This design was run with modified .lib files in place of the original ASAP7 PDK's. Gate delays, capacitances and power were changed (see the excerpt below), so these are not the results of the original ASAP7. The PDK's .lef, .gds and wire RC files are unchanged.

File: src/rtl/agc_chan_pkg.sv
// Shared constants and channel-address decode for the AGC input channel bank.
package agc_chan_pkg;

  localparam int CH_ADDR_W = 7;
  localparam int DB_CNT_W  = 4;

  typedef struct packed {
    logic                 hit;
    logic [CH_ADDR_W-1:0] idx;
  } chan_sel_t;

  // Offset of addr from base, with hit set only when base <= addr < base+nchan.
  function automatic chan_sel_t chan_index(input logic [CH_ADDR_W-1:0] addr,
                                           input logic [CH_ADDR_W-1:0] base,
                                           input logic [CH_ADDR_W:0]   nchan);
    chan_sel_t sel;
    sel.idx = addr - base;
    sel.hit = (addr >= base) && ({1'b0, sel.idx} < nchan);
    return sel;
  endfunction

endpackage

File: src/rtl/agc_debounce_bit.sv
// One discrete: two-flop synchroniser, tick-driven debounce counter, filtered
// level and a registered one-cycle pulse whenever the filtered level moves.
module agc_debounce_bit
  import agc_chan_pkg::*;
#(
  parameter int   DEBOUNCE  = 3,
  parameter logic RESET_VAL = 1'b1
) (
  input  logic CLOCK,
  input  logic rst,
  input  logic sample_tick,
  input  logic in_raw,
  output logic filt,
  output logic change
);

  logic                sync1_q, sync2_q;
  logic                filt_q, filt_d;
  logic                change_q, change_d;
  logic [DB_CNT_W-1:0] cnt_q, cnt_d;

  always_comb begin
    cnt_d    = cnt_q;
    filt_d   = filt_q;
    change_d = 1'b0;
    if (sample_tick) begin
      if (sync2_q != filt_q) begin
        if (cnt_q + 1'b1 == DB_CNT_W'(DEBOUNCE)) begin
          filt_d   = sync2_q;
          cnt_d    = '0;
          change_d = 1'b1;
        end else begin
          cnt_d = cnt_q + 1'b1;
        end
      end else begin
        cnt_d = '0;
      end
    end
  end

  always_ff @(posedge CLOCK or negedge rst) begin
    if (!rst) begin
      sync1_q  <= RESET_VAL;
      sync2_q  <= RESET_VAL;
      filt_q   <= RESET_VAL;
      change_q <= 1'b0;
      cnt_q    <= '0;
    end else begin
      sync1_q  <= in_raw;
      sync2_q  <= sync1_q;
      filt_q   <= filt_d;
      change_q <= change_d;
      cnt_q    <= cnt_d;
    end
  end

  assign filt   = filt_q;
  assign change = change_q;

endmodule

File: src/rtl/agc_input_channel_bank.sv
// Bank of debounced input channels served onto the active-low CHOR_ read bus,
// with sticky per-bit change flags feeding a single maskable interrupt.
module agc_input_channel_bank
  import agc_chan_pkg::*;
#(
  parameter int                   NCHAN     = 4,
  parameter int                   WIDTH     = 15,
  parameter logic [CH_ADDR_W-1:0] BASE_CH   = 7'o30,
  parameter int                   DEBOUNCE  = 3,
  parameter logic [NCHAN*WIDTH-1:0] RESET_VAL = '1
) (
  input  logic                   CLOCK,
  input  logic                   rst,
  input  logic                   sample_tick,
  input  logic [NCHAN*WIDTH-1:0] in_raw,
  input  logic [NCHAN*WIDTH-1:0] irq_en,
  input  logic                   rd_en,
  input  logic [CH_ADDR_W-1:0]   rd_ch,
  output logic [WIDTH-1:0]       CHOR_,
  output logic                   rd_hit,
  output logic                   irq_req,
  input  logic                   irq_ack,
  output logic [NCHAN*WIDTH-1:0] filt
);

  localparam int NBITS = NCHAN * WIDTH;
  localparam int IDX_W = (NCHAN > 1) ? $clog2(NCHAN) : 1;

  if (int'(BASE_CH) + NCHAN > 128) begin : g_bad_range
    $error("agc_input_channel_bank: BASE_CH+NCHAN exceeds the 7-bit channel space");
  end
  if (DEBOUNCE < 1 || DEBOUNCE > 15) begin : g_bad_debounce
    $error("agc_input_channel_bank: DEBOUNCE must lie in 1..15");
  end

  logic [NBITS-1:0] change;
  logic [NBITS-1:0] pending_q, pending_d;
  logic [WIDTH-1:0] chan_word [NCHAN];
  logic [WIDTH-1:0] chor_q, chor_d;
  logic             rd_hit_q, rd_hit_d;
  chan_sel_t        sel;

  genvar gi;
  for (gi = 0; gi < NBITS; gi++) begin : g_bit
    agc_debounce_bit #(
      .DEBOUNCE  (DEBOUNCE),
      .RESET_VAL (RESET_VAL[gi])
    ) u_bit (
      .CLOCK       (CLOCK),
      .rst         (rst),
      .sample_tick (sample_tick),
      .in_raw      (in_raw[gi]),
      .filt        (filt[gi]),
      .change      (change[gi])
    );
  end

  for (gi = 0; gi < NCHAN; gi++) begin : g_word
    assign chan_word[gi] = filt[gi*WIDTH +: WIDTH];
  end

  // A change arriving alongside irq_ack survives: the OR is applied after the clear.
  assign pending_d = (pending_q & ~{NBITS{irq_ack}}) | (change & irq_en);

  always_comb begin
    sel      = chan_index(rd_ch, BASE_CH, (CH_ADDR_W+1)'(NCHAN));
    chor_d   = '1;
    rd_hit_d = 1'b0;
    if (rd_en && sel.hit) begin
      chor_d   = ~chan_word[sel.idx[IDX_W-1:0]];
      rd_hit_d = 1'b1;
    end
  end

  always_ff @(posedge CLOCK or negedge rst) begin
    if (!rst) begin
      pending_q <= '0;
      chor_q    <= '1;
      rd_hit_q  <= 1'b0;
    end else begin
      pending_q <= pending_d;
      chor_q    <= chor_d;
      rd_hit_q  <= rd_hit_d;
    end
  end

  assign CHOR_   = chor_q;
  assign rd_hit  = rd_hit_q;
  assign irq_req = |pending_q;

endmodule

File: config.mk
export PLATFORM = asap7
export DESIGN_NAME = agc_input_channel_bank
export DESIGN_NICKNAME = d
export VERILOG_FILES = /design/src/rtl/agc_chan_pkg.sv /design/src/rtl/agc_debounce_bit.sv /design/src/rtl/agc_input_channel_bank.sv
export SDC_FILE = /design/constraint.sdc
export NUM_CORES = 1
export LEC_CHECK = 0
export ABC_CLOCK_PERIOD_IN_PS = 399
export BC_NLDM_LIB_FILES = /design/modified/asap7sc7p5t_AO_RVT_FF_nldm_211120.lib /design/modified/asap7sc7p5t_INVBUF_RVT_FF_nldm_220122.lib /design/modified/asap7sc7p5t_OA_RVT_FF_nldm_211120.lib /design/modified/asap7sc7p5t_SIMPLE_RVT_FF_nldm_211120.lib /design/modified/asap7sc7p5t_SEQ_RVT_FF_nldm_220123.lib
export BUFFER_PORTS_ARGS = -buffer_cell BUFx2_ASAP7_75t_R
export CAP_MARGIN = 10
export CORE_MARGIN = 2.5
export CORE_UTILIZATION = 50
export CORNER = BC
export CTS_CLUSTER_SIZE = 24
export DETAILED_ROUTE_END_ITERATION = 6
export PLACE_DENSITY = 0.7
export SETUP_SLACK_MARGIN = 10.0
export SLEW_MARGIN = 10
export SYNTH_ARGS = -nofsm -noshare
export SYNTH_HDL_FRONTEND = slang
export SYNTH_SLANG_ARGS = --single-unit
File: constraint.sdc
# times in ps, capacitances in fF
create_clock -name CLOCK -period 399 [get_ports CLOCK]
set_clock_uncertainty 10 [all_clocks]
set_input_delay 79.8 -clock CLOCK [delete_from_list [all_inputs] [get_ports CLOCK]]
set_output_delay 79.8 -clock CLOCK [all_outputs]
set_load 2 [all_outputs]
File: asap7_excerpts/config.mk
# Excerpt of asap7/config.mk
# The design's config.mk overrides what is set with ?=.
export DONT_USE_CELLS          = *x1p*_ASAP7* *xp*_ASAP7*
export DONT_USE_CELLS          += SDF* ICG*
export PLACE_DENSITY ?= 0.60
export MIN_ROUTING_LAYER       ?= M2
export MIN_CLK_ROUTING_LAYER   ?= M4
export MAX_ROUTING_LAYER       ?= M7
File: asap7_excerpts/tech.lef
# Excerpt of asap7/lef/asap7_tech_1x_201209.lef
LAYER M1
  TYPE ROUTING ;
  DIRECTION VERTICAL ;
  PITCH 0.036 ;
  WIDTH 0.018 ;
END M1
LAYER M2
  TYPE ROUTING ;
  DIRECTION HORIZONTAL ;
  WIDTH 0.018 ;
  PITCH 0.045 0.036 ;
END M2
LAYER M3
  TYPE ROUTING ;
  DIRECTION VERTICAL ;
  PITCH 0.036 ;
  WIDTH 0.018 ;
END M3
LAYER M4
  TYPE ROUTING ;
  DIRECTION HORIZONTAL ;
  PITCH 0.048 ;
  WIDTH 0.024 ;
END M4
LAYER M5
  TYPE ROUTING ;
  DIRECTION VERTICAL ;
  PITCH 0.048 ;
  WIDTH 0.024 ;
END M5
LAYER M6
  TYPE ROUTING ;
  DIRECTION HORIZONTAL ;
  PITCH 0.064 ;
  WIDTH 0.032 ;
END M6
LAYER M7
  TYPE ROUTING ;
  DIRECTION VERTICAL ;
  PITCH 0.064 ;
  WIDTH 0.032 ;
  TYPE ROUTING ;
  DIRECTION VERTICAL ;
END M7
# Excerpt of asap7/lef/asap7sc7p5t_28_R_1x_220121a.lef
SITE asap7sc7p5t
  CLASS CORE ;
  SIZE 0.054 BY 0.270 ;
END asap7sc7p5t
File: asap7_excerpts/setRC.tcl
# Excerpt of asap7/setRC.tcl
# Resistance in kohm and capacitance in fF, per um of wire. Final timing uses extracted values instead.
set_layer_rc -layer M2 -resistance 4.62311E-02 -capacitance 1.84542E-01
set_layer_rc -layer M3 -resistance 3.63251E-02 -capacitance 1.53955E-01
set_layer_rc -layer M4 -resistance 2.03083E-02 -capacitance 1.89434E-01
set_layer_rc -layer M5 -resistance 1.93005E-02 -capacitance 1.71593E-01
set_layer_rc -layer M6 -resistance 1.18619E-02 -capacitance 1.76146E-01
set_layer_rc -layer M7 -resistance 1.25311E-02 -capacitance 1.47030E-01
set_wire_rc -signal -resistance 3.23151E-02 -capacitance 1.73323E-01
set_wire_rc -clock -resistance 5.13971E-02 -capacitance 1.44549E-01
File: asap7_excerpts/modified/cells.lib
/* modified .lib (not the original values) */
/* Excerpt of the modified library that the flow read. It holds, for a selection of cell families,
   the type with the most instances after synthesis (run 1). Some cells of the worst setup path
   after layout (run 1) are included. Delay tables are given for some arcs of that path, cut to the
   rows and columns near its slews and loads. Further tables are examples, with their first few
   index points only. All files have the units and conditions of the first. Everything else is left
   out. */
/* /design/modified/asap7sc7p5t_AO_RVT_FF_nldm_211120.lib (modified) */
library (asap7sc7p5t_AO_RVT_FF_nldm_211120) {
  delay_model : table_lookup;
  capacitive_load_unit (1,ff);
  leakage_power_unit : "1pW";
  time_unit : "1ps";
  voltage_unit : "1V";
  input_threshold_pct_fall : 50;
  input_threshold_pct_rise : 50;
  nom_voltage : 0.77;
  output_threshold_pct_fall : 50;
  output_threshold_pct_rise : 50;
  slew_lower_threshold_pct_fall : 10;
  slew_lower_threshold_pct_rise : 10;
  slew_upper_threshold_pct_fall : 90;
  slew_upper_threshold_pct_rise : 90;
  lu_table_template (delay_template_7x7_x1) {
    variable_1 : input_net_transition;
    variable_2 : total_output_net_capacitance;
  }
  power_lut_template (power_template_7x7_x1) {
    variable_1 : input_transition_time;
    variable_2 : total_output_net_capacitance;
  }
  cell (AO21x1_ASAP7_75t_R) {
    area : 0.08748;
    leakage_power () {
      value : 47.5688;
    }
    pin (Y) {
      direction : output;
      function : "(A1 * A2) + (B)";
      max_capacitance : 46.08;
      timing () {
        related_pin : "A1";
        timing_sense : positive_unate;
        timing_type : combinational;
        cell_rise (delay_template_7x7_x1) {
          index_1 ("5, 10");
          index_2 ("0.72, 1.44, 2.88");
          values ( \
            "14.7666, 17.4907, 22.37", \
            "15.818, 18.5466, 23.4194" \
          );
        }
      }
      internal_power () {
        related_pin : "B";
        when : "(!A1 * !A2)";
        rise_power (power_template_7x7_x1) {
          index_1 ("5, 10");
          index_2 ("0.72, 1.44");
          values ( \
            "0.191827, 0.200851", \
            "0.182616, 0.190042" \
          );
        }
      }
    }
    pin (A1) {
      direction : input;
      capacitance : 0.626208;
    }
    pin (A2) {
      direction : input;
      capacitance : 0.640515;
    }
    pin (B) {
      direction : input;
      capacitance : 0.640808;
    }
  }
}
/* /design/modified/asap7sc7p5t_INVBUF_RVT_FF_nldm_220122.lib (modified) */
library (asap7sc7p5t_INVBUF_RVT_FF_nldm_211120) {
  lu_table_template (delay_template_7x7_x1) {
    variable_1 : input_net_transition;
    variable_2 : total_output_net_capacitance;
  }
  power_lut_template (power_template_7x7_x1) {
    variable_1 : input_transition_time;
    variable_2 : total_output_net_capacitance;
  }
  cell (BUFx2_ASAP7_75t_R) {
    area : 0.0729;
    leakage_power () {
      value : 38.2706;
    }
    pin (Y) {
      direction : output;
      function : "A";
      max_capacitance : 92.16;
    }
    pin (A) {
      direction : input;
      capacitance : 0.444322;
    }
  }
  cell (BUFx3_ASAP7_75t_R) {
    area : 0.08748;
    pin (Y) {
      direction : output;
      function : "A";
      max_capacitance : 92.16;
      timing () {
        related_pin : "A";
        timing_sense : positive_unate;
        timing_type : combinational;
        cell_fall (delay_template_7x7_x1) {
          index_1 ("20, 40");
          index_2 ("1.44, 2.88, 5.76");
          values ( \
            "24.4666, 26.7979, 30.7342", \
            "31.1125, 33.6306, 37.7415" \
          );
        }
      }
    }
    pin (A) {
      direction : input;
      capacitance : 0.534005;
    }
  }
  cell (INVx1_ASAP7_75t_R) {
    area : 0.04374;
    leakage_power () {
      value : 15.0035;
    }
    pin (Y) {
      direction : output;
      function : "!A";
      max_capacitance : 46.08;
      timing () {
        related_pin : "A";
        timing_sense : negative_unate;
        timing_type : combinational;
        cell_rise (delay_template_7x7_x1) {
          index_1 ("5, 10");
          index_2 ("0.72, 1.44");
          values ( \
            "5.40546, 7.46082", \
            "6.94372, 9.21103" \
          );
        }
      }
      internal_power () {
        related_pin : "A";
        rise_power (power_template_7x7_x1) {
          index_1 ("5, 10, 20");
          index_2 ("0.72, 1.44");
          values ( \
            "0.265394, 0.273331", \
            "0.255529, 0.260306", \
            "0.258975, 0.260841" \
          );
        }
      }
    }
    pin (A) {
      direction : input;
      capacitance : 0.478601;
    }
  }
}
/* /design/modified/asap7sc7p5t_OA_RVT_FF_nldm_211120.lib (modified) */
library (asap7sc7p5t_OA_RVT_FF_nldm_211120) {
  lu_table_template (delay_template_7x7_x1) {
    variable_1 : input_net_transition;
    variable_2 : total_output_net_capacitance;
  }
  cell (OA21x2_ASAP7_75t_R) {
    area : 0.10206;
    leakage_power () {
      value : 69.8519;
    }
    pin (Y) {
      direction : output;
      function : "(A1 * B) + (A2 * B)";
      max_capacitance : 92.16;
      timing () {
        related_pin : "A1";
        timing_sense : positive_unate;
        timing_type : combinational;
        cell_rise (delay_template_7x7_x1) {
          index_1 ("5, 10");
          index_2 ("1.44, 2.88, 5.76");
          values ( \
            "25.5638, 29.6999, 36.7849", \
            "27.9525, 32.0896, 39.169" \
          );
        }
      }
    }
    pin (A1) {
      direction : input;
      capacitance : 0.525603;
    }
    pin (A2) {
      direction : input;
      capacitance : 0.551216;
    }
    pin (B) {
      direction : input;
      capacitance : 0.540873;
    }
  }
}
/* /design/modified/asap7sc7p5t_SIMPLE_RVT_FF_nldm_211120.lib (modified) */
library (asap7sc7p5t_SIMPLE_RVT_FF_nldm_250407) {
  lu_table_template (delay_template_7x7) {
    variable_1 : input_net_transition;
    variable_2 : total_output_net_capacitance;
  }
  cell (AND4x1_ASAP7_75t_R) {
    area : 0.10206;
    cell_leakage_power : 43.2028;
    leakage_power () {
      value : 43.2028;
    }
    pin (Y) {
      direction : output;
      function : "(A * B * C * D)";
      max_capacitance : 46.08;
      timing () {
        related_pin : "D";
        timing_sense : positive_unate;
        timing_type : combinational;
        cell_rise (delay_template_7x7) {
          index_1 ("20, 40");
          index_2 ("1.44, 2.88");
          values ( \
            "33.0984, 39.2354", \
            "35.0129, 41.251" \
          );
        }
      }
    }
    pin (A) {
      direction : input;
      capacitance : 0.486617;
    }
    pin (B) {
      direction : input;
      capacitance : 0.454256;
    }
    pin (C) {
      direction : input;
      capacitance : 0.452962;
    }
    pin (D) {
      direction : input;
      capacitance : 0.466241;
    }
  }
  cell (NAND2x1_ASAP7_75t_R) {
    area : 0.08748;
    cell_leakage_power : 38.7021;
    leakage_power () {
      value : 38.7021;
    }
    pin (Y) {
      direction : output;
      function : "(!A) + (!B)";
      max_capacitance : 46.08;
      timing () {
        related_pin : "A";
        timing_sense : negative_unate;
        timing_type : combinational;
        cell_fall (delay_template_7x7) {
          index_1 ("20, 40");
          index_2 ("1.44, 2.88");
          values ( \
            "17.9582, 24.34", \
            "21.4156, 29.1067" \
          );
        }
      }
    }
    pin (A) {
      direction : input;
      capacitance : 0.938713;
    }
    pin (B) {
      direction : input;
      capacitance : 0.940078;
    }
  }
  cell (NOR2x1_ASAP7_75t_R) {
    area : 0.08748;
    cell_leakage_power : 26.6063;
    leakage_power () {
      value : 26.6063;
    }
    pin (Y) {
      direction : output;
      function : "(!A * !B)";
      max_capacitance : 46.08;
      timing () {
        related_pin : "A";
        timing_sense : negative_unate;
        timing_type : combinational;
        cell_rise (delay_template_7x7) {
          index_1 ("5, 10, 20");
          index_2 ("0.72, 1.44");
          values ( \
            "9.88478, 12.6369", \
            "11.6603, 14.5002", \
            "13.9477, 17.3337" \
          );
        }
      }
    }
    pin (A) {
      direction : input;
      capacitance : 0.773502;
    }
    pin (B) {
      direction : input;
      capacitance : 0.783975;
    }
  }
  cell (OR3x1_ASAP7_75t_R) {
    area : 0.08748;
    cell_leakage_power : 27.6665;
    leakage_power () {
      value : 27.6665;
    }
    pin (Y) {
      direction : output;
      function : "(A) + (B) + (C)";
      max_capacitance : 46.08;
      timing () {
        related_pin : "A";
        timing_sense : positive_unate;
        timing_type : combinational;
        cell_rise (delay_template_7x7) {
          index_1 ("5, 10");
          index_2 ("0.72, 1.44, 2.88");
          values ( \
            "13.3806, 16.1686, 21.3942", \
            "15.2655, 18.057, 23.2927" \
          );
        }
      }
    }
    pin (A) {
      direction : input;
      capacitance : 0.464123;
    }
    pin (B) {
      direction : input;
      capacitance : 0.435363;
    }
    pin (C) {
      direction : input;
      capacitance : 0.45885;
    }
  }
  cell (TIEHIx1_ASAP7_75t_R) {
    area : 0.04374;
    cell_leakage_power : 0.458368;
    leakage_power () {
      value : 0.458368;
    }
    pin (H) {
      direction : output;
      function : "1";
    }
  }
  cell (XOR2x2_ASAP7_75t_R) {
    area : 0.16038;
    cell_leakage_power : 64.6652;
    leakage_power () {
      value : 64.6652;
    }
    pin (Y) {
      direction : output;
      function : "(A * !B) + (!A * B)";
      max_capacitance : 92.16;
      timing () {
        related_pin : "A";
        timing_sense : non_unate;
        timing_type : combinational;
        cell_rise (delay_template_7x7) {
          index_1 ("5, 10");
          index_2 ("1.44, 2.88, 5.76");
          values ( \
            "30.7469, 34.188, 40.0458", \
            "32.7, 36.1466, 42.0032" \
          );
        }
      }
    }
    pin (A) {
      direction : input;
      capacitance : 0.806619;
    }
    pin (B) {
      direction : input;
      capacitance : 0.876209;
    }
  }
}
/* /design/modified/asap7sc7p5t_SEQ_RVT_FF_nldm_220123.lib (modified) */
library (asap7sc7p5t_SEQ_RVT_FF_nldm_220123) {
  lu_table_template (delay_template_7x7) {
    variable_1 : input_net_transition;
    variable_2 : total_output_net_capacitance;
  }
  power_lut_template (passive_power_template_7x1) {
    variable_1 : input_transition_time;
  }
  cell (DFFASRHQNx1_ASAP7_75t_R) {
    area : 0.37908;
    leakage_power () {
      value : 101.056;
    }
    pin (QN) {
      direction : output;
      function : "IQN";
      max_capacitance : 46.08;
      timing () {
        related_pin : "CLK";
        timing_sense : non_unate;
        timing_type : rising_edge;
        cell_rise (delay_template_7x7) {
          index_1 ("10, 20, 40");
          index_2 ("0.72, 1.44, 2.88");
          values ( \
            "41.5357, 45.3611, 51.6601", \
            "44.4601, 48.2859, 54.5844", \
            "48.7159, 52.5268, 58.827" \
          );
        }
      }
    }
    pin (CLK) {
      direction : input;
      capacitance : 0.457868;
      internal_power () {
        when : "(!D * !RESETN * !SETN * !QN)";
        rise_power (passive_power_template_7x1) {
          index_1 ("5, 10");
          values ( \
            "0.364605, 0.359329" \
          );
        }
      }
    }
    pin (D) {
      direction : input;
      capacitance : 0.56732;
    }
    pin (RESETN) {
      direction : input;
      capacitance : 0.730647;
    }
    pin (SETN) {
      direction : input;
      capacitance : 1.05966;
    }
    ff (IQN,IQNN) {
      clear : "!SETN";
      clocked_on : "CLK";
      next_state : "!D";
      preset : "!RESETN";
    }
  }
}
The following results are with the modified .lib, not the original.
After elaboration in Yosys (flattened, before gate mapping)
Cells that the tools add are included.
Storage, ports and cells
  flip-flop bits (word level): 556
  latch bits: 0
  RAM bits: 0
  bits in read-only memories: 0
  input bits: 132
  output and inout bits: 77
  memories kept: 0
Operators by class
  add/subtract/negate cells: 61
  multiply operators: 0
  divide/modulo/power cells: 0
  $lt $le $gt $ge: 3
  eq/ne operators: 120
  shift operators: 0
  muxes and demuxes: 305
  bitwise logic cells: 6
  reduce and logical (&&, ||, !) cells: 63
Operator list (number)
  4-bit 2-to-1 mux: 120
  4-bit by 1-bit adder with 4-bit output, second input constant: 60
  4-bit by 2-bit equality test with 1-bit output, second input constant: 60
  1-bit 2-to-1 mux: 181
  3-bit AND reduction: 60
  60-bit AND: 2
  1-bit != test: 60
  60-bit inverter: 1
  60-bit OR: 1
  60-bit OR reduction: 1
  15-bit 2-to-1 mux: 3
  15-bit binary-select mux with 2-bit select: 1
  15-bit inverter: 1
  7-bit by 5-bit >= comparator with 1-bit output, second input constant: 1
  7-bit by 3-bit < comparator with 1-bit output, second input constant: 1
  7-bit by 5-bit subtractor with 7-bit output, second input constant: 1
  3-bit >= comparator, second input constant: 1
  2-bit inverter with 3-bit output: 1
  1-bit logical AND: 2

Longest topological paths before layout
Gate-level depths: netlist (run 1).
  word-level depth: 7
  mapped depth: 6

By module
From an unflattened synthesis (run 1), not the netlist that was laid out.
Unflattened totals
  cells, all modules: 2701
  area total of the unflattened synthesis: 397.101 sq um
Modules (own cells, without submodules)
  agc_debounce_bit: instances 60, cells an instance 39, area an instance 5.730 sq um
  agc_input_channel_bank: instances 1, cells an instance 361, area an instance 53.304 sq um

Worst setup path after synthesis (run 1)
Ideal clock, no wire load.
  path kind: reg2out
  start: register pending_q[46]
  end: output irq_req
  arrival: 156.8 ps
  path slack: 152.4 ps
  stages on the path, launching flop included: 5
  cells stage by stage: DFFASRHQNx1 > AND4x1 > AND5x1 > AND4x1 > NAND2x1
Between the ends
  cells in the longest elaborated chain, start to end: 1
RTL lines
  start, declared: line agc_input_channel_bank.sv:37  | logic [NBITS-1:0] pending_q, pending_d;
  start signal, assigned: line agc_input_channel_bank.sv:81  | pending_q <= pending_d;
  60-bit OR reduction: line agc_input_channel_bank.sv:89  | assign irq_req = |pending_q;
  end, declared: line agc_input_channel_bank.sv:21  | output logic irq_req,
No other way between the ends.

Worst setup path after layout (run 1)
Ends and elaborated chain as after synthesis.

Cells and area after synthesis (run 1), for the excerpt's cell types
Instances and area
  DFFASRHQNx1: number 556, area of all instances 210.768 sq um
  INVx1: number 388, area of all instances 16.971 sq um
  AO21x1: number 177, area of all instances 15.484 sq um
  NAND2x1: number 156, area of all instances 13.647 sq um
  BUFx2: number 124, area of all instances 9.040 sq um
  OA21x2: number 118, area of all instances 12.043 sq um
  OR3x1: number 103, area of all instances 9.010 sq um
  AND4x1: number 90, area of all instances 9.185 sq um
  XOR2x2: number 59, area of all instances 9.462 sq um
  NOR2x1: number 50, area of all instances 4.374 sq um
  BUFx3: number 15, area of all instances 1.312 sq um
  TIEHIx1: number 1, area of all instances 0.044 sq um
  other types (22): number 626, area of all instances 78.134 sq um
  all cells: number 2463, area of all instances 389.476 sq um

Slew, load and delay along the final worst setup path (run 1)
Loads are pin plus wire capacitance. Wire resistance can move a delay away from a plain table lookup.
Start of the path
  path kind: reg2out
  clock arrival at the launching flip-flop: 97.9 ps
Arcs
  DFFASRHQNx1: arc CLK to QN, edges rise to rise, wire delay to the input 0.0 ps, slew at the input 16.6 ps, load 2.19 fF, cell delay 50.5 ps
  AND4x1: arc A to Y, edges rise to rise, wire delay to the input 0.3 ps, slew at the input 25.2 ps, load 1.74 fF, cell delay 35.1 ps
  AND5x1: arc A to Y, edges rise to rise, wire delay to the input 0.3 ps, slew at the input 21.4 ps, load 1.54 fF, cell delay 39.3 ps
  AND4x1: arc D to Y, edges rise to rise, wire delay to the input 0.4 ps, slew at the input 21.4 ps, load 2.16 fF, cell delay 36.1 ps
  NAND2x1: arc A to Y, edges rise to fall, wire delay to the input 0.5 ps, slew at the input 25.0 ps, load 1.67 fF, cell delay 19.8 ps
  BUFx3: arc A to Y, edges fall to fall, wire delay to the input 0.4 ps, slew at the input 24.1 ps, load 2.60 fF, cell delay 27.5 ps
At the end point
  arrival: 308.4 ps
  data required time: 309.2 ps
  path slack: 0.8 ps

The following results are with the modified .lib, not the original.
==> results of run 1 <==
## cell usage in the layout, fill, tap and decap left out, types with 72 or more instances in the layout
cell type    count
AND4x1          90
OAI21x1        111
OA21x2         118
NAND2x1        156
AND2x2          79
AOI21x1         72
TIEHIx1        556
BUFx2          425
OAI22x1         76
AO21x1         177
INVx1          387
OR3x1          103
DFFASRHQNx1    556
## kinds of logic (layout without fill, tap and decap cells)
family	after synthesis	after routing	share of synthesized area (%)
AOI/OAI and AO/OA	612	612	17.2
xor gates and xnor gates	79	79	3.25
buffers and inverters	550	942	8.02
DFF	556	556	54.1
other	1	556	0.0112
and+or+nand+nor	665	665	17.4
## per-layer routing
metal	track usage [%]	share of wire, %	vias to the layer above
M1	-	-	9483
M2	21.6	35	15100
M3	19.5	51	1736
M4	2.42	11	193
M5	2.02	3.0	4
M6	0	0.012	2
M7	0	0.047	-
## registers in the layout, summed over array words and instances, names as in the netlist
name	flops
g_bit.u_bit.sync1_q	60
g_bit.u_bit.cnt_q	240
g_bit.u_bit.change	60
g_bit.u_bit.sync2_q	60
CHOR_	15
g_bit.u_bit.filt	60
pending_q	60
rd_hit	1
## metrics by stage
stage	instance area (µm²)	utilization, %	worst slack (ps)
2_1_floorplan	414	-	152
3_3_place_gp	429	55.8	62.6
3_5_place_dp	429	55.8	65.2
4_1_cts	459	59.8	-5.19
5_1_grt	459	59.8	-12.0
6_report	459	59.8	0.776
## final cells by class
| type | count | area, µm² | share of cell area (%) |
|---|---|---|---|
| clock buffers | 41 | 11.5 | 2.52 |
| multi-input cells | 1356 | 148 | 32.2 |
| flip-flops and latches | 556 | 211 | 45.9 |
| well taps | 256 | 7.46 | 1.63 |
| tie cells | 556 | 24.3 | 5.30 |
| inverters | 388 | 17.0 | 3.70 |
| repair buffers | 497 | 38.9 | 8.48 |
| clock inverters | 16 | 1.44 | 0.314 |
## worst max-delay path: cells and delay by family (launching register included)
kind | cells | cell delay (ps)
flops | 1 | 50
simple gates | 4 | 130
buf+inv | 1 | 28
## power by group
part	switching, W	leakage [nW]	internal, W
Combinational	0.00137	71.4	0.00182
Clock	0.000682	5.45	0.000872
Sequential	0.000587	32.4	0.00265
## path summary, 6_finish.rpt
path / endpoint / start
worst min register to register: g_bit[56].u_bit.sync2_q / g_bit[56].u_bit.sync1_q
max in group asynchronous: g_bit[34].u_bit.sync2_q / rst
min in group asynchronous: pending_q[56] / rst
worst min-delay path: pending_q[17] / irq_en[17]
worst max-delay path: irq_req / pending_q[46]
worst max register to register: g_bit[46].u_bit.cnt_q[2] / g_bit[46].u_bit.filt
## what timing repair did
item / 4_1_cts / 5_1_grt
hold endpoints to repair: 143 / 3
endpoints found under the setup margin: 1 / 1
resized for setup: 2 / 0
hold buffers: 218 / 3
setup buffers: 14 / 0
pin swaps: 6 / 0
==> impl_metrics.csv, run 1 <==
group,metric,value,unit
floorplanning,coreArea,767,µm²
drt,drc,0,
drt,wl_m2,2990,µm
clock_network,clk_pin_slew,17,ps
timing,tns,0,ps
setup_path,max_stage_delay,50,ps
setup_path,arrival,308,ps
layout,fin_cells,3666,
drt,first_iter_violations,658,
synth,ys.flop_type,"DFFASRHQNx1",
global_route,grt_pass1_wl,13100,µm
setup_path,reg2reg_depth,4,
clock_network,clock_sinks,556,
setup_path,path_class,"flip-flop to output pin",
floorplanning,dieHeight,32.9,µm
synth,yosys_warnings,1,
clock_network,cts_buffers,36,
place,gp_congestion,0.575,
drt,ant_nets,0,
clock_network,cts_tree,"done",
place,dpl.cell_count,3374,
floorplanning,start_util,50.8,%
job,cap_violations,0,
timing,max_slew.worst_pin.slew,185,ps
power,leakage,109,nW
global_route,overflow,0,
clock_network,clk_latency,101,ps
setup_path,slowest_stage,"DFFASRHQNx1",
clock_network,cts_max_level,2,
synth,synth.area.top_cells,"DFFASRHQNx1 54%, INVx1 4.4%, AO21x1 4.0%",
layout,num-fill-cells,3658,
layout,n_antenna_cell,0,
synth,netlist.area_leader.share,54.1,%
drt,route.m4.wl,986,µm
place,place_hpwl,6380,µm
timing,finalHoldViolations,0,
drt,drt_pass1_iterations,4,
drt,avgRoutedWirePerCell,2.34,µm
setup_path,regToRegSetupSlack,175,ps
setup_path,endpoint_kind,"output pin",
timing,hold_ws,6.90,ps
timing,setup-violations-final,0,
timing,slew_violations,0,
clock_network,cts_root_buf,"BUFx8",
synth,netlist_instances,2463,
synth,ys_types,34,
synth,ys_async_sr_fraction,100,%
timing,rsz0062_at_grt,"yes",
floorplanning,fp.dieW,32.9,µm
power,peakVddDrop,5.88,mV
setup_path,required,309,ps
drt,via_per_inst,7.23,
floorplanning,num_rows,102,
synth,avgSynthCellArea,0.158,µm²
timing,fin_crit_sh,99.8,%
setup_path,crit_path_start_kind,"flip-flop",
synth,syn_area,389,µm²
layout,final_nets,3523,
synth,synth.most_common_cell,"DFFASRHQNx1",
global_route,grt_pass1_vias,23900,
clock_network,clock_path_buffers,3,
layout,layout-drive-gt1-share,27.4,%
power,finalPower,0.00798,W
synth,synth-seq-cells,556,
synth,synth_common_cells,"556 x DFFASRHQNx1, 388 x INVx1, 177 x AO21x1, 156 x NAND2x1, 124 x BUFx2",
drt,dr_total_vias,26500,
floorplanning,die-area,1080,µm²
timing,min_period,398,ps
drt,wl_m3,4340,µm
timing,fmax,2510,MHz
drt,routed_wl,8580,µm
timing,relSlewSlack,42.2,%
place,portBuffers,208,
setup_path,crit_chain,"AND4x1 -> AND5x1 -> AND4x1 -> NAND2x1 -> BUFx3",
setup_path,path_max_fanout,2,
worst_hold_path,min_path_cells,4,
floorplanning,ios,209,
worst_hold_path,holdCritPathClass,"primary input to flip-flop",
synth,yosysTopAreaCell,"DFFASRHQNx1",
power,powerDensity,17400,nW/µm²
global_route,grt_max_degree,72,
layout,syn_to_final_growth,17.9,%
run_status,status,"finished clean",
synth,synth-seq-area-share,54.1,%
global_route,track_usage,9.33,%
setup_path,cpMostUsedCell,"AND4x1",
Power figures use the tool's default switching activity.
==> run 2, diff against run 1 <==
--- a/config.mk
+++ b/config.mk
@@ -19,4 +19,6 @@
 export SLEW_MARGIN = 10
 export SYNTH_ARGS = -nofsm -noshare
 export SYNTH_HDL_FRONTEND = slang
+export SYNTH_HIERARCHICAL = 1
+export SYNTH_MINIMUM_KEEP_SIZE = 0
 export SYNTH_SLANG_ARGS = --single-unit
The following results are with the modified .lib, not the original.
==> impl_metrics.csv, run 2 <==
group,metric,value,unit
run_status,violations,"setup timing",
setup_path,path_class,"flip-flop to output pin",
timing,tns,-1.14,ps
clock_network,clock_sinks,556,
layout,stdcell_area,475,µm²
drt,via_per_inst,7.01,
clock_network,cts_root_buf,"BUFx8",
setup_path,critPathBufInv,1,
setup_path,required,309,ps
job,cap_violations,0,
layout,largest_reg_flops,240,
layout,syn_to_final_growth,19.6,%
floorplanning,fp.dieW,33.2,µm
floorplanning,coreArea,782,µm²
drt,dr_total_vias,27800,
layout,n_antenna_cell,0,
power,p_sw_share,34.3,%
power,p_seq_share,38.4,%
place,placed_area,441,µm²
synth,synth-seq-cells,556,
timing,max_slew.worst_pin.slew,148,ps
drt,avgRoutedWirePerCell,2.13,µm
global_route,grt_max_degree,52,
setup_path,crit_family,"simple AND/OR/NAND/NOR gates",
layout,final_nets,3818,
power,peakVddDrop,5.73,mV
drt,first_iter_violations,759,
layout,regMostFlops,"g_bit.u_bit/cnt_q",
synth,synth_xor_area_share,2.42,%
drt,drt_pass1_iterations,6,
clock_network,clk_pin_slew,18,ps
setup_path,crit_chain,"AND4x2 -> AND5x1 -> AND4x1 -> NAND2x1 -> BUFx3",
place,dpl.cell_count,3634,
layout,num-fill-cells,3848,
drt,drc,0,
synth,yosysTopAreaCell,"DFFASRHQNx1",
synth,netlist_instances,2701,
timing,fin_ws,-1.14,ps
layout,fin_util,60.7,%
power,powerDensity,17100,nW/µm²
clock_network,clk_latency,105,ps
worst_hold_path,hold_end,"pending_q[18]",
drt,routed_wl,8470,µm
setup_path,slowest_stage,"DFFASRHQNx1",
synth,ys_async_sr_fraction,100,%
layout,regArea,211,µm²
synth,synth_common_cells,"556 x DFFASRHQNx1, 531 x INVx1, 300 x AO21x1, 191 x AND4x1",
worst_hold_path,min_path_cells,3,
synth,avgSynthCellArea,0.147,µm²
timing,rsz0062_at_grt,"yes",
timing,min_period,400,ps
timing,setup-violations-final,1,
setup_path,reg2reg_depth,4,
setup_path,crit_path_start_kind,"flip-flop",
setup_path,endpoint_kind,"output pin",
setup_path,arrival,310,ps
layout,fin_cells,3972,
worst_hold_path,holdCritPathClass,"primary input to flip-flop",
clock_network,cts_tree,"done",
global_route,overflow,0,
setup_path,reg2reg_to,"g_bit[38].u_bit/cnt_q[3]",
synth,yosys.area_share.adder,0,%
layout,layout-drive-gt1-share,25.2,%
timing,slew_violations,0,
floorplanning,num_rows,103,
global_route,grt_pass1_vias,25700,
timing,finalHoldViolations,0,
floorplanning,ios,209,
place,pre_cts_slack,71.9,ps
timing,fmax,2500,MHz
synth,ys_types,24,
global_route,grt_pass1_wl,13200,µm
setup_path,path_max_fanout,2,
synth,yosys.area_share.simple,20.1,%
drt,ant_nets,0,
power,leakage,115,nW
layout,multi_input_area,154,µm²
synth,yosys_warnings,92,
power,comb_power_share,41.8,%
synth,synth-seq-area-share,53.1,%
floorplanning,start_util,50.8,%
synth,synth_comb_area_leader,"simple AND/OR/NAND/NOR gates",
synth,synth.most_common_cell,"DFFASRHQNx1",
place,portBuffers,208,
run_status,status,"finished with violations",
timing,fin_crit_sh,100,%
place,place_hpwl,6280,µm
floorplanning,die-area,1100,µm²
worst_hold_path,hp-start,"irq_en[18]",
setup_path,timing.rr.start,"g_bit[38].u_bit/sync2_q",
setup_path,regToRegSetupSlack,188,ps
clock_network,clock_path_buffers,3,
global_route,track_usage,8.99,%
clock_network,cts_max_level,2,
synth,syn_area,397,µm²
floorplanning,dieHeight,33.2,µm
power,p_int,0.00533,W
power,clkPwrFrac,19.9,%
power,p_sw,0.00279,W
synth,synth_compound_area_share,16.3,%
setup_path,max_stage_delay,48,ps
timing,relSlewSlack,53.7,%
synth,ys.flop_type,"DFFASRHQNx1",
synth,netlist.area_leader.share,53.1,%
clock_network,cts_buffers,36,
synth,synth.area.top_cells,"DFFASRHQNx1 53%, AO21x1 6.6%, INVx1 5.8%",
place,gp_congestion,0.586,
layout,final_cell_mix,"556 x DFFASRHQNx1, 556 x TIEHIx1, 531 x INVx1, 471 x BUFx2, 300 x AO21x1",
## run 2: cell count changes in the layout (fill, tap and decap cells not counted), moves of 49 or more
cell	delta
INVx1	+144
NAND2x1	-125
AO21x1	+123
NAND2x2	+112
AND4x1	+100
AND2x2	-78
OAI22x1	-76
NOR2x1	+70
OA21x2	-58
AND3x1	+57
AO22x1	+49
## run 2: per-layer routing
metal | vias up | global-route usage [%] | routed length (µm)
M6 | 0 | 0 | 0
M4 | 215 | 2.46 | 928
M1 | 10300 | - | -
M5 | 6 | 1.79 | 247
M7 | - | 0 | 0
M3 | 1680 | 19.2 | 4380
M2 | 15600 | 20.3 | 2920
## run 2: cell families (layout without fill, tap and decap cells)
kind of cell              count (synthesis)  after routing
buffers and inverters                   608           1126
AOI/OAI and AO/OA                       630            630
other                                    61            556
and+or+nand+nor                         786            786
DFF                                     556            556
xor gates and xnor gates                 60             60
## run 2: how the worst max path moves through the flow
stage               slack [ps]         to     startpoint  cells past startpoint
floorplan                  154    irq_req  pending_q[52]                      4
global placement            77  CHOR_[10]       rd_ch[0]                      4
detailed placement          72  CHOR_[11]       rd_ch[0]                      4
CTS                        -11    irq_req  pending_q[23]                      5
global route               -13    irq_req  pending_q[23]                      5
finish                      -1    irq_req  pending_q[26]                      5
## run 2: cell type report
class / count / share of cell area [%]
timing repair buffer: 529 / 8.58
tie: 556 / 5.12
clock inverter: 26 / 0.589
clock buffer: 40 / 2.41
sequential: 556 / 44.4
inverter: 531 / 4.89
tap: 258 / 1.58
multi-input combinational: 1476 / 32.5
## run 2: power by group through the flow
| stage | sequential, W | combinational [W] | clock [W] |
|---|---|---|---|
| floorplan | 0.00307 | 0.00278 | 0 |
| global placement | 0.00313 | 0.00324 | 0 |
| detailed placement | 0.00314 | 0.00333 | 0 |
| CTS | 0.00311 | 0.00339 | 0.00163 |
| global route | 0.00315 | 0.00354 | 0.00169 |
| finish | 0.00311 | 0.00339 | 0.00161 |
## run 2: what timing repair did
action / 4_1_cts / 5_1_grt
setup buffers: 2 / 4
pin swaps: 5 / 6
cloned: 0 / 0
hold endpoints to repair: 151 / 8
endpoints found under the setup margin: 1 / 1
resized for setup: 2 / 0
hold buffers: 258 / 8
## run 2: through the flow
step / total power (W) / hold slack (ps)
2_1_floorplan: 0.00586 / 22.1
3_3_place_gp: 0.00638 / 22.3
3_5_place_dp: 0.00647 / 22.5
4_1_cts: 0.00812 / 0.0388
5_1_grt: 0.00838 / 0.0688
6_report: 0.00811 / 6.26
## run 2: tightest hold or removal path: cells and delay by family
family	cells	cell delay [ps]
compound gates	1	17
buf+inv	2	35
==> run 3, diff against run 2 <==
--- a/config.mk
+++ b/config.mk
@@ -5,6 +5,7 @@
 export SDC_FILE = /design/constraint.sdc
 export NUM_CORES = 1
 export LEC_CHECK = 0
+export ABC_AREA = 1
 export ABC_CLOCK_PERIOD_IN_PS = 399
 export BC_NLDM_LIB_FILES = /design/modified/asap7sc7p5t_AO_RVT_FF_nldm_211120.lib /design/modified/asap7sc7p5t_INVBUF_RVT_FF_nldm_220122.lib /design/modified/asap7sc7p5t_OA_RVT_FF_nldm_211120.lib /design/modified/asap7sc7p5t_SIMPLE_RVT_FF_nldm_211120.lib /design/modified/asap7sc7p5t_SEQ_RVT_FF_nldm_220123.lib
 export BUFFER_PORTS_ARGS = -buffer_cell BUFx2_ASAP7_75t_R
@@ -14,7 +15,7 @@
 export CORNER = BC
 export CTS_CLUSTER_SIZE = 24
 export DETAILED_ROUTE_END_ITERATION = 6
-export PLACE_DENSITY = 0.7
+export PLACE_DENSITY = 0.69
 export SETUP_SLACK_MARGIN = 10.0
 export SLEW_MARGIN = 10
 export SYNTH_ARGS = -nofsm -noshare
The following results are with the modified .lib, not the original.
==> impl_metrics.csv, run 3 <==
group,metric,value,unit
run_status,status,"finished clean",
drt,first_iter_violations,582,
drt,via_per_inst,6.18,
setup_path,crit_path_start_kind,"flip-flop",
setup_path,reg2reg_depth,5,
timing,fin_crit_sh,99.7,%
timing,fmax,2510,MHz
worst_hold_path,holdCritPathClass,"primary input to flip-flop",
floorplanning,ios,209,
drt,ant_nets,0,
synth,synth.area.top_cells,"DFFASRHQNx1 44%, NOR2x1 8.2%, INVx1 5.9%",
clock_network,clk_latency,105,ps
clock_network,cts_root_buf,"BUFx8",
synth,syn_area,478,µm²
timing,setup-violations-final,0,
timing,fin_ws,1.06,ps
job,cap_violations,0,
clock_network,clock_path_buffers,3,
timing,min_period,398,ps
floorplanning,dieHeight,35.9,µm
timing,rsz0062_at_grt,"yes",
timing,slew_violations,0,
layout,layout-drive-gt1-share,34.5,%
floorplanning,start_util,50.8,%
drt,drc,0,
synth,avgSynthCellArea,0.139,µm²
clock_network,cts_buffers,38,
synth,yosys_warnings,92,
clock_network,clock_sinks,556,
place,pre_cts_slack,86.2,ps
drt,drt_pass1_iterations,4,
layout,n_antenna_cell,0,
layout,final_nets,4573,
timing,tns,0,ps
timing,relSlewSlack,52.1,%
power,powerDensity,15500,nW/µm²
floorplanning,num_rows,113,
layout,regMostFlops,"g_bit.u_bit/cnt_q",
clock_network,clk_pin_slew,17,ps
synth,synth.most_common_cell,"INVx1",
drt,dr_total_vias,29400,
synth,synth_common_cells,"644 x INVx1, 556 x DFFASRHQNx1, 447 x NOR2x1, 335 x INVx2, 240 x AOI21x1",
setup_path,path_max_fanout,2,
layout,syn_to_final_growth,17.3,%
clock_network,cts_tree,"done",
global_route,grt_pass1_vias,27500,
floorplanning,coreArea,941,µm²
timing,finalHoldViolations,0,
layout,layout_commonest_cell,"INVx1",
synth,synth-seq-area-share,44.1,%
global_route,overflow,0,
drt,avgRoutedWirePerCell,1.85,µm
clock_network,cts_max_level,2,
synth,yosysTopAreaCell,"DFFASRHQNx1",
power,peakVddDrop,5.36,mV
global_route,grt_pass1_wl,14100,µm
place,portBuffers,208,
synth,ys.flop_type,"DFFASRHQNx1",
global_route,track_usage,8.25,%
setup_path,path_class,"flip-flop to output pin",
layout,largest_reg_flops,240,
floorplanning,fp.dieW,35.9,µm
worst_hold_path,min_path_cells,4,
setup_path,endpoint_kind,"output pin",
setup_path,arrival,308,ps
timing,max_slew.worst_pin.slew,153,ps
setup_path,required,309,ps
floorplanning,die-area,1290,µm²
synth,netlist_instances,3429,
layout,fin_util,59.6,%
place,place_hpwl,6680,µm
synth,netlist.area_leader.share,44.1,%
layout,final_cell_mix,"635 x INVx1, 556 x DFFASRHQNx1, 556 x TIEHIx1, 507 x BUFx2, 435 x NOR2x1",
place,gp_congestion,0.556,
synth,ys_async_sr_fraction,100,%
global_route,grt_max_degree,66,
synth,ys_types,25,
synth,synth-seq-cells,556,
power,leakage,138,nW
drt,routed_wl,8790,µm
## run 3: changes by cell type after synthesis, sizes merged, moves of 61 or more
cell	before	now
OR4	61	0
NOR3	0	120
AOI22	0	180
INV	531	1101
NAND2	151	82
OR3	76	0
NOR2	120	576
AND4	191	60
AO21	300	0
AOI21	60	240
## run 3: what timing repair did
| action | 4_1_cts | 5_1_grt |
|---|---|---|
| setup buffers | 4 | 2 |
| pin swaps | 9 | 18 |
| gates cloned | 0 | 0 |
| endpoints found under the setup margin | 1 | 1 |
| hold buffers | 302 | 0 |
| endpoints found under the hold margin | 135 | 0 |
| resized for setup | 10 | 19 |
## run 3: final cells by class
class / count / area (µm²)
clock buffers: 44 / 12.3
multi-input cells: 1635 / 203
clock inverters: 25 / 3.02
inverters: 1101 / 56.7
repair buffers: 553 / 42.3
well taps: 283 / 8.25
flip-flops and latches: 556 / 211
tie cells: 556 / 24.3
fillers: 4932 / 380
## run 3: worst max-delay path, stage by stage, from the launching register on
cell	delay, ps
DFFASRHQNx1	45
INVx2	11
NOR2x2	14
NAND2x2	22
NOR2x2	18
NAND2x2	28
NOR2x2	20
NAND2x2	18
BUFx6f	23
## run 3: power breakdown
group | switching, W | internal (W) | total (W)
logic | 0.00207 | 0.00201 | 0.00408
registers | 0.000470 | 0.00244 | 0.00291
clock network | 0.000739 | 0.000969 | 0.00171
## run 3: routing by layer
| metal | global-route usage [%] | wire [µm] |
|---|---|---|
| M7 | 0 | 0 |
| M6 | 0 | 0 |
| M5 | 1.77 | 254 |
| M4 | 2.16 | 784 |
| M3 | 16.4 | 4280 |
| M2 | 20.0 | 3470 |
## run 3: path summary, 6_finish.rpt
kind	end	from	slack, ps
min in group asynchronous	g_bit[9].u_bit/filt	rst	25
max	irq_req	pending_q[13]	1
min	pending_q[20]	irq_en[20]	13
max in group asynchronous	g_bit[14].u_bit/sync1_q	rst	222
min reg2reg	g_bit[2].u_bit/sync2_q	g_bit[2].u_bit/sync1_q	18
max reg2reg	g_bit[44].u_bit/filt	g_bit[44].u_bit/cnt_q[0]	208
## run 3: kinds of logic (layout without fill, tap and decap cells)
family	Yosys count	count (layout)	share of synthesized area, %
and+or+nand+nor	960	960	23.6
xor gates and xnor gates	60	60	2.01
buffers and inverters	1177	1723	13.1
other	61	556	0.558
DFF	556	556	44.1
AOI/OAI and AO/OA	615	615	16.7
## run 3: stage by stage
step | hold slack (ps) | cells | instance area [µm²] | power, W
2_1_floorplan | 22.1 | 3924 | 500 | 0.00639
4_1_cts | 2.40 | 4751 | 560 | 0.00875
3_5_place_dp | 22.4 | 4376 | 522 | 0.00697
3_3_place_gp | 22.2 | 4376 | 522 | 0.00694
5_1_grt | 4.59 | 4753 | 561 | 0.00905
6_report | 12.5 | 4753 | 561 | 0.00870
